**config.mk**
```make
export PLATFORM = ihp-sg13g2
export DESIGN_NAME = regbank_burst_reader_flat
export DESIGN_NICKNAME = d
export VERILOG_FILES = /design/src/rtl/regbank_pkg.sv /design/src/rtl/regbank_burst_reader_if.sv /design/src/rtl/regbank_rd_mux.sv /design/src/rtl/regbank_burst_reader.sv /design/src/flat_wrapper.sv
export SDC_FILE = /design/constraint.sdc
export NUM_CORES = 1
export LEC_CHECK = 0
export ABC_CLOCK_PERIOD_IN_PS = 2980
export BUFFER_PORTS_ARGS = -buffer_cell sg13g2_buf_2
export CORE_MARGIN = 22
export CORE_UTILIZATION = 40
export DETAILED_ROUTE_END_ITERATION = 16
export PLACE_DENSITY = 0.71
export SLEW_MARGIN = 20
export SYNTH_ARGS = -nofsm -noshare
export SYNTH_HDL_FRONTEND = slang
export SYNTH_SLANG_ARGS = --single-unit
export TNS_END_PERCENT = 5
```
**constraint.sdc**
```tcl
create_clock -name clk -period 2.98 [get_ports clk]
set_clock_uncertainty 0.2 [all_clocks]
set_input_delay 0.149 -clock clk [delete_from_list [all_inputs] [get_ports clk]]
set_output_delay 0.149 -clock clk [all_outputs]
set_load 0.1 [all_outputs]
```
**src/rtl/regbank_pkg.sv**
```systemverilog
// Shared types and defaults for the register-bank burst reader.
// Holds the FSM encoding and the modulo-NREGS address step.
package regbank_pkg;

  localparam int NREGS_DEF = 8;
  localparam int AW_DEF    = 3;
  localparam int DW_DEF    = 2;
  localparam int LW_DEF    = 4;

  typedef enum logic [0:0] {
    IDLE  = 1'b0,
    BURST = 1'b1
  } state_e;

  // Wraps at n-1, so non-power-of-2 banks still cycle correctly
  function automatic int next_addr(int a, int n);
    return (a == n - 1) ? 0 : a + 1;
  endfunction

endpackage

```
**src/rtl/regbank_burst_reader_if.sv**
```systemverilog
// Request and beat channels of the burst reader.
// The reader takes the slave side; the consumer takes master.
interface regbank_burst_reader_if
  import regbank_pkg::*;
#(
  parameter int AW = AW_DEF,
  parameter int DW = DW_DEF,
  parameter int LW = LW_DEF
);

  logic          req_valid;
  logic          req_ready;
  logic [AW-1:0] req_addr;
  logic [LW-1:0] req_len;
  logic          out_valid;
  logic          out_ready;
  logic [DW-1:0] out_data;
  logic [AW-1:0] out_addr;
  logic          out_last;

  modport master (
    output req_valid, req_addr, req_len, out_ready,
    input  req_ready, out_valid, out_data, out_addr, out_last
  );

  modport slave (
    input  req_valid, req_addr, req_len, out_ready,
    output req_ready, out_valid, out_data, out_addr, out_last
  );

endinterface

```
**src/rtl/regbank_rd_mux.sv**
```systemverilog
// NREGS:1 register select from the flattened bank.
// Out-of-range addresses return zero.
module regbank_rd_mux
  import regbank_pkg::*;
#(
  parameter int NREGS = NREGS_DEF,
  parameter int AW    = AW_DEF,
  parameter int DW    = DW_DEF
) (
  input  logic [NREGS*DW-1:0] reg_data_i,
  input  logic [AW-1:0]       addr_i,
  output logic [DW-1:0]       data_o
);

  always_comb begin
    data_o = '0;
    for (int i = 0; i < NREGS; i++) begin
      if (addr_i == AW'(i)) begin
        data_o = reg_data_i[i*DW +: DW];
      end
    end
  end

endmodule

```
**src/rtl/regbank_burst_reader.sv**
```systemverilog
// Burst read master: accepts (addr, len) and streams one register
// per beat on a valid/ready channel, wrapping modulo NREGS.
module regbank_burst_reader
  import regbank_pkg::*;
#(
  parameter int NREGS = NREGS_DEF,
  parameter int AW    = AW_DEF,
  parameter int DW    = DW_DEF,
  parameter int LW    = LW_DEF
) (
  input  logic                clk,
  input  logic                rst,
  input  logic [NREGS*DW-1:0] reg_data,
  input  logic                abort,
  output logic                err,
  regbank_burst_reader_if.slave bus
);

  state_e        state_q, state_d;
  logic          run_q;
  logic          err_q, err_d;
  logic          vld_q, vld_d;
  logic          last_q, last_d;
  logic [DW-1:0] data_q, data_d;
  logic [AW-1:0] addr_q, addr_d;
  logic [LW-1:0] rem_q, rem_d;

  logic [AW-1:0] nxt_addr;
  logic [AW-1:0] sel_addr;
  logic [DW-1:0] sel_data;
  logic          accept;
  logic          legal;
  logic          beat_done;

  assign bus.req_ready = run_q && (state_q == IDLE);
  assign accept    = bus.req_valid && bus.req_ready;
  assign legal     = (bus.req_len != '0) &&
                     (int'(bus.req_addr) < NREGS);
  assign beat_done = vld_q && bus.out_ready;
  assign nxt_addr  = AW'(next_addr(int'(addr_q), NREGS));

  // One mux serves both the first beat and every follow-on beat
  assign sel_addr = (state_q == IDLE) ? bus.req_addr : nxt_addr;

  regbank_rd_mux #(
    .NREGS(NREGS),
    .AW   (AW),
    .DW   (DW)
  ) u_mux (
    .reg_data_i(reg_data),
    .addr_i    (sel_addr),
    .data_o    (sel_data)
  );

  always_comb begin
    state_d = state_q;
    err_d   = 1'b0;
    vld_d   = vld_q;
    last_d  = last_q;
    data_d  = data_q;
    addr_d  = addr_q;
    rem_d   = rem_q;
    unique case (state_q)
      IDLE: begin
        if (accept && legal) begin
          state_d = BURST;
          vld_d   = 1'b1;
          data_d  = sel_data;
          addr_d  = bus.req_addr;
          rem_d   = bus.req_len - 1'b1;
          last_d  = (bus.req_len == LW'(1));
        end else if (accept) begin
          err_d = 1'b1;
        end
      end
      BURST: begin
        if (abort || (beat_done && rem_q == '0)) begin
          state_d = IDLE;
          vld_d   = 1'b0;
          last_d  = 1'b0;
        end else if (beat_done) begin
          addr_d = nxt_addr;
          data_d = sel_data;
          rem_d  = rem_q - 1'b1;
          last_d = (rem_q == LW'(1));
        end
      end
      default: ;
    endcase
  end

  always_ff @(posedge clk or negedge rst) begin
    if (!rst) begin
      state_q <= IDLE;
      run_q   <= 1'b0;
      err_q   <= 1'b0;
      vld_q   <= 1'b0;
      last_q  <= 1'b0;
      data_q  <= '0;
      addr_q  <= '0;
      rem_q   <= '0;
    end else begin
      state_q <= state_d;
      run_q   <= 1'b1;
      err_q   <= err_d;
      vld_q   <= vld_d;
      last_q  <= last_d;
      data_q  <= data_d;
      addr_q  <= addr_d;
      rem_q   <= rem_d;
    end
  end

  assign err          = err_q;
  assign bus.out_valid = vld_q;
  assign bus.out_data  = data_q;
  assign bus.out_addr  = addr_q;
  assign bus.out_last  = last_q;

endmodule

```
**src/flat_wrapper.sv**
```systemverilog
// flat-port wrapper written by rule: the top's interface ports become plain ports
module regbank_burst_reader_flat import regbank_pkg::*;
#(
  parameter int NREGS = NREGS_DEF,
  parameter int AW    = AW_DEF,
  parameter int DW    = DW_DEF,
  parameter int LW    = LW_DEF
)
  (clk, rst, reg_data, abort, err, bus_req_valid, bus_req_addr, bus_req_len, bus_out_ready, bus_req_ready, bus_out_valid, bus_out_data, bus_out_addr, bus_out_last);
  regbank_burst_reader_if #(.AW(AW), .DW(DW), .LW(LW)) bus_i ();
  input  logic clk;
  input  logic rst;
  input  logic [NREGS*DW-1:0] reg_data;
  input  logic abort;
  output logic err;
  input wire logic [$bits(bus_i.req_valid)-1:0] bus_req_valid;
  input wire logic [$bits(bus_i.req_addr)-1:0] bus_req_addr;
  input wire logic [$bits(bus_i.req_len)-1:0] bus_req_len;
  input wire logic [$bits(bus_i.out_ready)-1:0] bus_out_ready;
  output wire logic [$bits(bus_i.req_ready)-1:0] bus_req_ready;
  output wire logic [$bits(bus_i.out_valid)-1:0] bus_out_valid;
  output wire logic [$bits(bus_i.out_data)-1:0] bus_out_data;
  output wire logic [$bits(bus_i.out_addr)-1:0] bus_out_addr;
  output wire logic [$bits(bus_i.out_last)-1:0] bus_out_last;
  assign bus_i.req_valid = bus_req_valid;
  assign bus_i.req_addr = bus_req_addr;
  assign bus_i.req_len = bus_req_len;
  assign bus_i.out_ready = bus_out_ready;
  assign bus_req_ready = bus_i.req_ready;
  assign bus_out_valid = bus_i.out_valid;
  assign bus_out_data = bus_i.out_data;
  assign bus_out_addr = bus_i.out_addr;
  assign bus_out_last = bus_i.out_last;
  regbank_burst_reader #(.NREGS(NREGS), .AW(AW), .DW(DW), .LW(LW)) u_core (.clk(clk), .rst(rst), .reg_data(reg_data), .abort(abort), .err(err), .bus(bus_i));
endmodule
```
After elaboration in Yosys (flattened, before gate mapping)
Cells that the tools add are included.
- register bits after elaboration: 14
- output and inout port bits: 9
- logic and storage cells: 74
- equality and inequality tests: 15
- mux-type cells: 35
- bitwise logic cells: 1
- add/subtract/negate cells: 3
- reduce and logical (&&, ||, !) cells: 12
- operator list (cell ; count):
    2-bit 2-to-1 mux ; 11
    3-bit 2-to-1 mux ; 5
    3-bit equality test (second input constant) ; 4
    4-bit 2-to-1 mux ; 3
    1-bit 2-to-1 mux ; 10
    4-bit by 1-bit equality test with 1-bit output (second input constant) ; 2
    2-bit != test (second input constant) ; 4
    4-bit one-hot mux with 2 select lines ; 1
    4-bit by 1-bit subtractor with 4-bit output (second input constant) ; 2
    3-bit by 1-bit equality test with 1-bit output (second input constant) ; 2
    3-bit by 2-bit equality test with 1-bit output (second input constant) ; 2
    1-bit one-hot mux with 2 select lines ; 3
    3-bit one-hot mux with 2 select lines ; 1
    1-bit logical AND ; 5
    4-bit logical NOT ; 1
    2-bit one-hot mux with 2 select lines ; 1
    2-bit AND reduction ; 2
    4-bit nonzero test ; 1
    3-bit by 1-bit adder with 3-bit output (second input constant) ; 1
    3-bit logical NOT ; 1
    3-bit != test (second input constant) ; 1
    3-bit AND reduction ; 1
    1-bit logical OR ; 1
    1-bit NOT ; 1

Depth between registers and ports, before layout
Gate-level depths: netlist (run 1).
- depth after elaboration: 15
- depth in mapped cells: 8

Cells and area by module
A second synthesis (run 1) with hierarchy kept.
- cell total of the unflattened synthesis: 113
- area total of the unflattened synthesis: 1798.0 um^2
- by module, submodules not included (module ; area an instance (um^2) ; cells an instance ; instances ; sequential area each (um^2)):
    regbank_burst_reader ; 1467.8 ; 88 ; 1 ; 685.8
    regbank_rd_mux ; 330.2 ; 25 ; 1 ; 0.0

Worst setup path after synthesis (run 1)
Ideal clock, no wire load.
- path kind: reg-to-reg
- from: register u_core.addr_q[1] (netlist: u_core.bus.out_addr[1])
- to: register u_core.data_q[1] (netlist: u_core.bus.out_data[1])
- stages on the path, launching flop included: 7
- path slack: 1.323 ns
- arrival: 1.331 ns
- setup time: 0.126 ns
- path through: dfrbpq_1 xnor2_1 o21ai_1 mux2_1 a221oi_1 a21o_1 a22oi_1
- word-level cells in the longest chain between the ends: 15
- RTL lines (item ; line ; RTL):
    start: declaration ; regbank_burst_reader.sv:25 ; logic [AW-1:0] addr_q, addr_d;
    start signal: assignment ; regbank_burst_reader.sv:109 ; addr_q <= addr_d;
    3-bit by 1-bit adder with 3-bit output or 3-bit by 1-bit equality test with 1-bit output (tied branches) ; regbank_pkg.sv:17 ; return (a == n - 1) ? 0 : a + 1;
    3-bit 2-to-1 mux * ; regbank_pkg.sv:17 ;
    3-bit 2-to-1 mux * ; regbank_burst_reader.sv:43 ; assign sel_addr = (state_q == IDLE) ? bus.req_addr : nxt_addr;
    3-bit logical NOT ; regbank_rd_mux.sv:18 ; if (addr_i == AW'(i)) begin
    2-bit 2-to-1 mux (7 in series) ; regbank_rd_mux.sv:18 ;
    2-bit 2-to-1 mux * ; regbank_rd_mux.sv:18 ;
    2-bit 2-to-1 mux ; regbank_burst_reader.sv:81 ; end else if (beat_done) begin
    2-bit 2-to-1 mux ; regbank_burst_reader.sv:77 ; if (abort || (beat_done && rem_q == '0)) begin
    2-bit one-hot mux with 2 select lines * ; regbank_burst_reader.sv:63 ; unique case (state_q)
    end signal: assignment ; regbank_burst_reader.sv:108 ; data_q <= data_d;
    end: declaration ; regbank_burst_reader.sv:24 ; logic [DW-1:0] data_q, data_d;
Every way passes the cells marked *; elsewhere a longest branch is shown, timed or not. The select of a mux whose other input is x is not followed.
A chain may end at the register's enable or synchronous reset.

Final worst setup path (run 1)
- from: register u_core.state_q
- to: register u_core.data_q[1] (netlist: u_core.bus.out_data[1])
- word-level cells in the longest chain between the ends: 13
- RTL lines (item ; line ; RTL):
    start: declaration ; regbank_burst_reader.sv:19 ; state_e state_q, state_d;
    start signal: assignment ; regbank_burst_reader.sv:103 ; state_q <= state_d;
    3-bit 2-to-1 mux ; regbank_burst_reader.sv:43 ;
    3-bit logical NOT ; regbank_rd_mux.sv:18 ;
    2-bit 2-to-1 mux (8 in series) ; regbank_rd_mux.sv:18 ;
    2-bit 2-to-1 mux ; regbank_burst_reader.sv:81 ;
    2-bit 2-to-1 mux ; regbank_burst_reader.sv:77 ;
    2-bit one-hot mux with 2 select lines ; regbank_burst_reader.sv:63 ;
Parallel ways exist; a longest one is shown, timed or not. The select of a mux whose other input is x is not followed.

==> results.sh, run 1 <==
export IMPL_status="finished, final reports clean"
export IMPL_synth_nets=141
export IMPL_core_area_um2=4230
export IMPL_crit_chain="buf_1 -> buf_1 -> inv_2 -> o21ai_1 -> mux2_1 -> a221oi_1 -> a21o_1 -> a22oi_1"
export IMPL_fillCellCount=250
export IMPL_h_tree_depth=1
export IMPL_p_leak_nw=141
export IMPL_num_io_pins=37
export IMPL_slowest_delay_ps=260
export IMPL_peakVddDrop_v=0.00562
export IMPL_antenna_found_initial=0
export IMPL_ys_seq_area_share_pct=39.3
export IMPL_syn_area_um2=1750
export IMPL_gp_congestion=0.576
export IMPL_die_h_um=110
export IMPL_clock_path_buffers=2
export IMPL_grt_overflow_total=0
export IMPL_min_path_type="in -> async"
export IMPL_grt_usage_pct=4.55
export IMPL_fin_nets=188
export IMPL_grt_max_degree=9
export IMPL_cts_clk_slew_worst_paths_ps=80
export IMPL_crit_type="reg -> reg"
export IMPL_setup_tns_ps=0
export IMPL_cp_end_kind="flop"
export IMPL_p_per_area_nw_per_um2=450
export IMPL_syn_avg_cell_area_um2=15.4
export IMPL_post_route_min_period_ps=1750
export IMPL_drtIter0Drc=57
export IMPL_tapCellCount=0
export IMPL_start_kind="flop"
export IMPL_initial_core_util_pct=41.3
export IMPL_antenna_cells=0
export IMPL_num_rows=17
export IMPL_clock_sinks=14
export IMPL_crit_slowest_cell="o21ai_1"
export IMPL_die_w_um=110
export IMPL_drv_cap=0
export IMPL_finalSetupViolCount=0
export IMPL_yosys_warnings=1
export IMPL_final_period_utilization_pct=58.9
export IMPL_crit_top_cell="buf_1"
export IMPL_final_max_slew_viol_count=0
export IMPL_drive_gt1_share_pct=28.5
export IMPL_grt_pass1_wl_mm=6.18
export IMPL_drv_fanout=0
export IMPL_whs_ps=16.0
export IMPL_grt_pass1_vias=999
export IMPL_synthCells=113
export IMPL_crit_fanout=8
export IMPL_slew_headroom_pct=87.9
export IMPL_clkLatencyLatePin_ps=180
export IMPL_r2r_cells=8
export IMPL_cts_root_buffer="buf_2"
export IMPL_synthFlopType="dfrbpq_1"
export IMPL_tritoncts="built"
export IMPL_post_dp_hpwl_mm=3.20
export IMPL_vias_per_cell=6.12
export IMPL_synthDistinctLibCells=30
export IMPL_critPathArrivalTime_ps=1610
export IMPL_final_common_cell="buf_2"
export IMPL_area_growth_pct=23.4
export IMPL_numPortBuffers=36
export IMPL_power_w=0.000968
export IMPL_synth_seq_cells=14
export IMPL_drc_errors=0
export IMPL_ant_nets=0
export IMPL_hold_viol=0
export IMPL_worst_pin_slew_ps=303
export IMPL_wl_mm=3.83
export IMPL_required_ps=2840
export IMPL_post_route_util_pct=51.0
export IMPL_ctsResizeCount=0
export IMPL_drtPass1Iterations=4
export IMPL_route_detailed_wl_per_inst_um=24.3
export IMPL_vias=967
export IMPL_rsz0062_at_grt="no"
export IMPL_dieArea_um2=12100
export IMPL_fmax_mhz=570
export IMPL_layout_common_cells="39 x buf_2, 14 x o21ai_1, 14 x dfrbpq_1, 9 x mux2_1, 8 x a21oi_1"
export IMPL_cts_made_buffers=3
per-layer routing:
| layer | wire length (um) | vias to the layer above | global-route usage [%] | share of wire [%] |
|---|---|---|---|---|
| Metal1 | - | 501 | - | - |
| Metal2 | 1850 | 444 | 10.8 | 48 |
| Metal3 | 1870 | 22 | 7.49 | 49 |
| Metal4 | 116 | 0 | 0.357 | 3.0 |
| Metal5 | 0 | - | 0 | 0 |
registers in the layout, indices dropped and copies added, names as in the netlist:
name                  cells
u_core.run_q              1
u_core.err                1
u_core.bus.out_addr       3
u_core.bus.out_data       2
u_core.bus.out_valid      1
u_core.bus.out_last       1
u_core.rem_q              4
u_core.state_q            1
critical path: cells and delay by family (launching register included):
kind | cells | cell delay, ps
compound gates | 4 | 570
buf+inv | 3 | 440
flops | 1 | 210
mux | 1 | 230
report_power, final:
group	internal [W]	total, W	switching [W]
logic	0.000185	0.000504	0.000319
registers	0.000355	0.000407	0.0000524
clock network	0.0000203	0.0000578	0.0000373
kinds of logic after synthesis:
kind of cell,share of synthesized area (%)
AOI/OAI and AO/OA,19.4
xor gates and xnor gates,3.33
buffers and inverters,4.99
DFF,39.3
muxes,9.36
other,0.416
and+or+nand+nor,23.2
through the flow:
stage | cell area, um2 | setup WS [ps] | instances
CTS | 2150 | 1230 | 158
global route | 2150 | 1120 | 158
finish | 2150 | 1230 | 158
detailed placement | 2060 | 1250 | 151
floorplan | 1750 | 1320 | 113
global placement | 2060 | 1360 | 151
cell usage after synthesis, drive strengths merged, types with 4 or more instances:
master  instances  area (um2)
mux2            9         163
nand2           7        50.8
a21oi          10         102
xnor2           4        58.1
nor2            6        43.5
nand3b          4        50.8
o21ai          14         127
a22oi           5        54.2
dfrbpq         14         686
inv             7        39.9
nor2b           6        58.1
nand2b          6        59.9
path summary, 6_finish.rpt:
kind,end,start,slack [ps]
setup reg to reg,u_core.bus.out_data[1]$_DFFE_PN0P_,u_core.state_q$_DFF_PN0_,1230
hold / removal,u_core.rem_q[3]$_DFFE_PN0P_,rst,20
max in group asynchronous,u_core.state_q$_DFF_PN0_,rst,2310
setup / recovery,u_core.bus.out_data[1]$_DFFE_PN0P_,u_core.state_q$_DFF_PN0_,1230
hold reg to reg,u_core.bus.out_data[0]$_DFFE_PN0P_,u_core.bus.out_data[0]$_DFFE_PN0P_,100
min in group clk,u_core.rem_q[0]$_DFFE_PN0P_,bus_req_len[0],30
final cells by class:
type                            count  area [um2]  share of cell area, %
Multi-Input combinational cell     88         965                   44.8
Sequential cell                    14         686                   31.8
Timing Repair Buffer               45         428                   19.9
Inverter                            7        39.9                   1.85
Clock buffer                        3        27.2                   1.26
Tie cell                            1        7.26                  0.337
timing repair:
item | CTS | global route
endpoints found under the hold margin | 3 | 0
setup buffers | 0 | 0
hold buffers | 4 | 0
Power figures use the tool's default switching activity.
==> run 2, diff against run 1 <==
ABC_AREA = 1   (was unset)
ABC_CLOCK_PERIOD_IN_PS = 1810   (was 2980)
clock period = 1.81 ns   (was 2.98 ns; I/O delays follow)
==> run 2 against run 1 <==
  * Worst hold slack worse by 6.7 ps
  * Flip-flop and latch count unchanged
  * Area after synthesis up 0.94%
  * Global-route usage about the same
  * Power up 64%
  * Sequential share of layout area down 0.81 points
  * Final cell count up 16%
  * Largest cell class unchanged
==> results.sh, run 2 <==
export IMPL_status="finished, final reports clean"
export IMPL_drive_gt1_share_pct=30.1
export IMPL_drtPass1Iterations=4
export IMPL_initial_core_util_pct=41.4
export IMPL_crit_type="reg -> reg"
export IMPL_yosysTopAreaCellShare_pct=38.9
export IMPL_wl_mm=3.92
export IMPL_whs_ps=9.30
export IMPL_vias_per_cell=5.68
export IMPL_p_leak_nw=140
export IMPL_yosysTopAreaCell="dfrbpq_1"
export IMPL_num_io_pins=37
export IMPL_min_path_cells=5
export IMPL_clock_path_buffers=2
export IMPL_numPortBuffers=36
export IMPL_r2r_cells=8
export IMPL_area_growth_pct=25.4
export IMPL_synth_compound_area_share_pct=10.5
export IMPL_drv_cap=0
export IMPL_yosys_warnings=1
export IMPL_synth_seq_cells=14
export IMPL_antenna_found_initial=0
export IMPL_final_period_utilization_pct=85.2
export IMPL_worst_pin_slew_ps=245
export IMPL_slew_headroom_pct=90.2
export IMPL_tritoncts="built"
export IMPL_crit_chain="buf_1 -> nand2_1 -> nor2_1 -> nor2_1 -> nor2_1 -> nand3_1 -> and3_1 -> a21oi_2"
export IMPL_slowest_delay_ps=280
export IMPL_required_ps=1670
export IMPL_grt_pass1_wl_mm=6.31
export IMPL_yosysMostFrequentCell="nand2_1"
export IMPL_num_rows=17
export IMPL_h_tree_depth=1
export IMPL_syn_area_um2=1760
export IMPL_synth_common_cells="29 x nand2_1, 24 x nand3_1, 14 x dfrbpq_1"
export IMPL_clock_sinks=14
export IMPL_setup_tns_ps=0
export IMPL_grt_usage_pct=4.57
export IMPL_cts_made_buffers=3
export IMPL_cp_end_kind="flop"
export IMPL_layout_common_cells="40 x buf_2, 29 x nand2_1, 24 x nand3_1, 14 x dfrbpq_1, 13 x nor2_1"
export IMPL_final_common_cell="buf_2"
export IMPL_finalSetupViolCount=0
export IMPL_die_w_um=110
export IMPL_cts_clk_slew_worst_paths_ps=80
export IMPL_dieArea_um2=12200
export IMPL_largest_reg_flops=4
export IMPL_ant_nets=0
export IMPL_hold_viol=0
export IMPL_min_path_type="in -> reg"
export IMPL_tapCellCount=0
export IMPL_synthTopCellsByArea="dfrbpq_1 39%, nand3_1 12%, nand2_1 12%"
export IMPL_fmax_mhz=649
export IMPL_synth_simple_area_share_pct=42.4
export IMPL_syn_avg_cell_area_um2=13.1
export IMPL_regMostFlops="u_core.rem_q"
export IMPL_core_area_um2=4260
export IMPL_fin_nets=213
export IMPL_drc_errors=0
export IMPL_drv_fanout=0
export IMPL_critPathArrivalTime_ps=1400
export IMPL_final_max_slew_viol_count=0
export IMPL_start_kind="flop"
export IMPL_die_h_um=110
export IMPL_post_route_min_period_ps=1540
export IMPL_clkLatencyLatePin_ps=170
export IMPL_post_dp_hpwl_mm=3.21
export IMPL_drtIter0Drc=104
export IMPL_grt_pass1_vias=1064
export IMPL_grt_overflow_total=0
export IMPL_synthDistinctLibCells=22
export IMPL_synthXorXnorAreaFrac_pct=0
export IMPL_synthFlopType="dfrbpq_1"
export IMPL_grt_max_degree=9
export IMPL_peakVddDrop_v=0.00997
export IMPL_synth_comb_area_leader="simple AND/OR/NAND/NOR gates"
export IMPL_crit_slowest_cell="dfrbpq_1"
export IMPL_ys_seq_area_share_pct=38.9
export IMPL_p_per_area_nw_per_um2=719
export IMPL_route_detailed_wl_per_inst_um=21.4
export IMPL_synthCells=135
export IMPL_gp_congestion=0.543
export IMPL_rsz0062_at_grt="no"
export IMPL_crit_top_cell="nor2_1"
export IMPL_antenna_cells=0
export IMPL_vias=1039
export IMPL_crit_fanout=8
export IMPL_cts_root_buffer="buf_2"
export IMPL_synth_nets=163
export IMPL_synthMuxAreaShare_pct=0
run 2: cell types whose count changed in the layout (fill, tap and decap cells not counted), moves of 4 or more:
cell      before  now
inv_1          6   11
xnor2_1        4    0
a21oi_1        8    3
mux2_1         9    0
nor2_1         6   13
nand2_1        7   29
nand3_1        0   24
o21ai_1       14    7
nand3b_1       4    0
run 2: final timing paths:
kind	from	end	slack (ps)
setup / recovery	u_core.state_q$_DFF_PN0_	u_core.bus.out_data[0]$_DFFE_PN0P_	270
hold / removal	bus_req_len[0]	u_core.rem_q[1]$_DFFE_PN0P_	9
setup reg to reg	u_core.state_q$_DFF_PN0_	u_core.bus.out_data[0]$_DFFE_PN0P_	270
hold reg to reg	u_core.bus.out_last$_DFFE_PN0P_	u_core.bus.out_last$_DFFE_PN0P_	120
max in group asynchronous	rst	u_core.bus.out_last$_DFFE_PN0P_	790
min in group asynchronous	rst	u_core.bus.out_addr[1]$_DFFE_PN0P_	340
run 2: metrics by stage:
| step | cell area, um2 | util (%) | cells | total power, W | setup WS [ps] |
|---|---|---|---|---|---|
| after global routing | 2210 | 51.9 | 183 | 0.00169 | 138 |
| after CTS | 2210 | 51.9 | 183 | 0.00160 | 270 |
| after floorplan | 1770 | - | 135 | 0.00135 | 283 |
| final | 2210 | 51.9 | 183 | 0.00159 | 269 |
| after global placement | 2070 | 48.6 | 173 | 0.00148 | 355 |
| after detailed placement | 2070 | 48.6 | 173 | 0.00150 | 304 |
run 2: what timing repair did:
item / CTS / global route
hold buffers: 7 / 0
resized for setup: 0 / 0
endpoints found under the hold margin: 11 / 0
setup buffers: 0 / 0
setup endpoints to repair: 0 / 0
run 2: power breakdown:
part	switching [W]	internal [W]
logic	0.000607	0.000230
registers	0.0000729	0.000587
clock network	0.0000588	0.0000334
total	0.000739	0.000850
run 2: critical path: cells and delay by family (launching register included):
family / cells / cell delay (ps)
flops: 1 / 280
compound gates: 1 / 60
buf+inv: 1 / 190
simple gates: 6 / 680
run 2: layer usage:
layer / up-vias / wire, um / global-route usage, %
Metal1: 555 / - / -
Metal2: 462 / 1940 / 11.1
Metal3: 22 / 1890 / 7.61
Metal4: 0 / 83 / 0
Metal5: - / 0 / 0
run 2: cell families (layout without fill, tap and decap cells):
group                  count (synthesis)  in the layout
AND/OR/NAND/NOR                       86             86
AO/OA/AOI/OAI                         18             18
buffers and inverters                 16             64
flip-flops                            14             14
other                                  1              1
run 2: area by class of cell:
class / count / area, um2
clock buffer: 3 / 27.2
fill: 257 / 2050
multi-input combinational: 104 / 936
timing repair buffer: 47 / 472
sequential: 14 / 686
inverter: 14 / 81.6
tie: 1 / 7.26
==> run 3, diff against run 2 <==
CORE_MARGIN = unset   (was 22)
==> run 3 against run 2 <==
  * Non-clock buffer count is 1 higher
  * Global-route usage is 0.98 points higher
  * Clock power hardly changed
  * Die area is 16% lower
  * Largest cell class unchanged
==> results.sh, run 3 (synthesis gave the netlist of run 2 again) <==
export IMPL_status="finished, final reports clean"
export IMPL_final_common_cell="buf_2"
export IMPL_crit_chain="dlygate4sd3_1 -> buf_2 -> nor2_2 -> nand2_1 -> inv_1 -> nand2_1 -> nand2b_2 -> nand2_2 -> buf_2 -> nand2_1 -> nor3_2 -> a21oi_2"
export IMPL_largest_reg_flops=4
export IMPL_p_leak_nw=137
export IMPL_core_area_um2=4230
export IMPL_drc_errors=0
export IMPL_cts_hold_buf=7
export IMPL_critPathBufInv=4
export IMPL_min_path_cells=5
export IMPL_wl_mm=3.89
export IMPL_grt_pass1_vias=1099
export IMPL_layout_common_cells="40 x buf_2, 29 x nand2_1, 24 x nand3_1, 14 x dfrbpq_1, 13 x nor2_1"
export IMPL_antenna_found_initial=0
export IMPL_finalSetupViolCount=0
export IMPL_crit_fanout=8
export IMPL_drtIter0Drc=74
export IMPL_required_ps=1670
export IMPL_fmax_mhz=665
export IMPL_tritoncts="built"
export IMPL_crit_type="in -> reg"
export IMPL_r2r_end="u_core.bus.out_data[1]$_DFFE_PN0P_"
export IMPL_drv_cap=0
export IMPL_post_dp_hpwl_mm=3.17
export IMPL_post_route_min_period_ps=1500
export IMPL_h_tree_depth=1
export IMPL_drive_gt1_share_pct=29.9
export IMPL_critPathArrivalTime_ps=1370
export IMPL_clock_sinks=14
export IMPL_rsz0062_at_grt="no"
export IMPL_p_per_area_nw_per_um2=723
export IMPL_crit_slowest_cell="dlygate4sd3_1"
export IMPL_route_detailed_wl_per_inst_um=21.2
export IMPL_area_growth_pct=25.8
export IMPL_ctsResizeCount=0
export IMPL_hold_viol=0
export IMPL_slowest_delay_ps=360
export IMPL_worst_pin_slew_ps=249
export IMPL_numPortBuffers=36
export IMPL_cts_root_buffer="buf_2"
export IMPL_num_io_pins=37
export IMPL_dieArea_um2=10300
export IMPL_cts_made_buffers=3
export IMPL_slew_headroom_pct=90.1
export IMPL_vias_per_cell=5.83
export IMPL_antenna_cells=0
export IMPL_drtPass1Iterations=4
export IMPL_setup_tns_ps=0
export IMPL_ant_nets=0
export IMPL_multiInputGateArea_um2=936
export IMPL_fin_nets=214
export IMPL_grt_usage_pct=5.55
export IMPL_min_to="u_core.rem_q[1]$_DFFE_PN0P_"
export IMPL_cp_top_family="buffers and inverters"
export IMPL_regMostFlops="u_core.rem_q"
export IMPL_r2r_cells=12
export IMPL_die_h_um=101
export IMPL_cts_clk_slew_worst_paths_ps=80
export IMPL_tapCellCount=0
export IMPL_holdCritStartpoint="bus_req_len[1]"
export IMPL_num_rows=17
export IMPL_setup_slack_ps=305
export IMPL_crit_top_cell="nand2_1"
export IMPL_cts_setup_buffers=0
export IMPL_die_w_um=101
export IMPL_final_seq_area_um2=686
export IMPL_grt_max_degree=9
export IMPL_vias=1073
export IMPL_final_period_utilization_pct=83.1
export IMPL_start_kind="input pin"
export IMPL_min_path_type="in -> reg"
export IMPL_clock_path_buffers=2
export IMPL_clkLatencyLatePin_ps=170
export IMPL_timing_rr_start="u_core.rem_q[0]$_DFFE_PN0P_"
export IMPL_initial_core_util_pct=41.7
export IMPL_gp_congestion=0.591
export IMPL_grt_pass1_wl_mm=6.49
export IMPL_place_ws_ps=386
export IMPL_drv_fanout=0
export IMPL_grt_overflow_total=0
export IMPL_r2r_slack_ps=350
export IMPL_fillCellCount=258
export IMPL_peakVddDrop_v=0.00727
export IMPL_final_max_slew_viol_count=0
export IMPL_cp_end_kind="flop"
run 3: how the worst max path moves through the flow:
stage / start / to / slack (ps) / depth (start not counted)
2_1_floorplan: u_core.state_q$_DFF_PN0_ / u_core.bus.out_data[0]$_DFFE_PN0P_ / 280 / 7
3_3_place_gp: u_core.state_q$_DFF_PN0_ / u_core.bus.out_data[0]$_DFFE_PN0P_ / 430 / 8
3_5_place_dp: u_core.state_q$_DFF_PN0_ / u_core.bus.out_data[0]$_DFFE_PN0P_ / 390 / 8
4_1_cts: bus_req_len[0] / u_core.bus.out_data[1]$_DFFE_PN0P_ / 330 / 12
5_1_grt: bus_req_len[0] / u_core.bus.out_data[1]$_DFFE_PN0P_ / 180 / 12
6_report: bus_req_len[0] / u_core.bus.out_data[1]$_DFFE_PN0P_ / 310 / 12
run 3: metrics by stage:
step / area [um2] / power, W / instances / hold slack, ps / util, %
floorplan: 1770 / 0.00135 / 135 / -12.5 / -
global placement: 2080 / 0.00149 / 174 / 62.5 / 49.1
detailed placement: 2080 / 0.00151 / 174 / 61.1 / 49.1
CTS: 2220 / 0.00161 / 184 / 2.07 / 52.5
global route: 2220 / 0.00171 / 184 / 9.71 / 52.5
finish: 2220 / 0.00160 / 184 / 6.52 / 52.5
run 3: report_power, final:
group | internal [W] | switching, W
Clock | 0.0000334 | 0.0000592
Combinational | 0.000233 | 0.000619
Sequential | 0.000587 | 0.0000703
run 3: cell type report:
class / instances / area share (%)
Timing Repair Buffer: 48 / 21.6
Clock buffer: 3 / 1.23
Inverter: 14 / 3.68
Multi-Input combinational cell: 104 / 42.2
Sequential cell: 14 / 30.9
Tie cell: 1 / 0.327
run 3: layer usage:
metal | wire, um | GRT usage, %
Metal4 | 178 | 0
Metal3 | 1820 | 8.74
Metal2 | 1890 | 14.2
Metal5 | 0 | 0
run 3: tightest hold or removal path, stage by stage:
cell,delay [ps]
buf_2,70
nand2_1,40
a22oi_1,60
nand2_1,40
o21ai_1,40
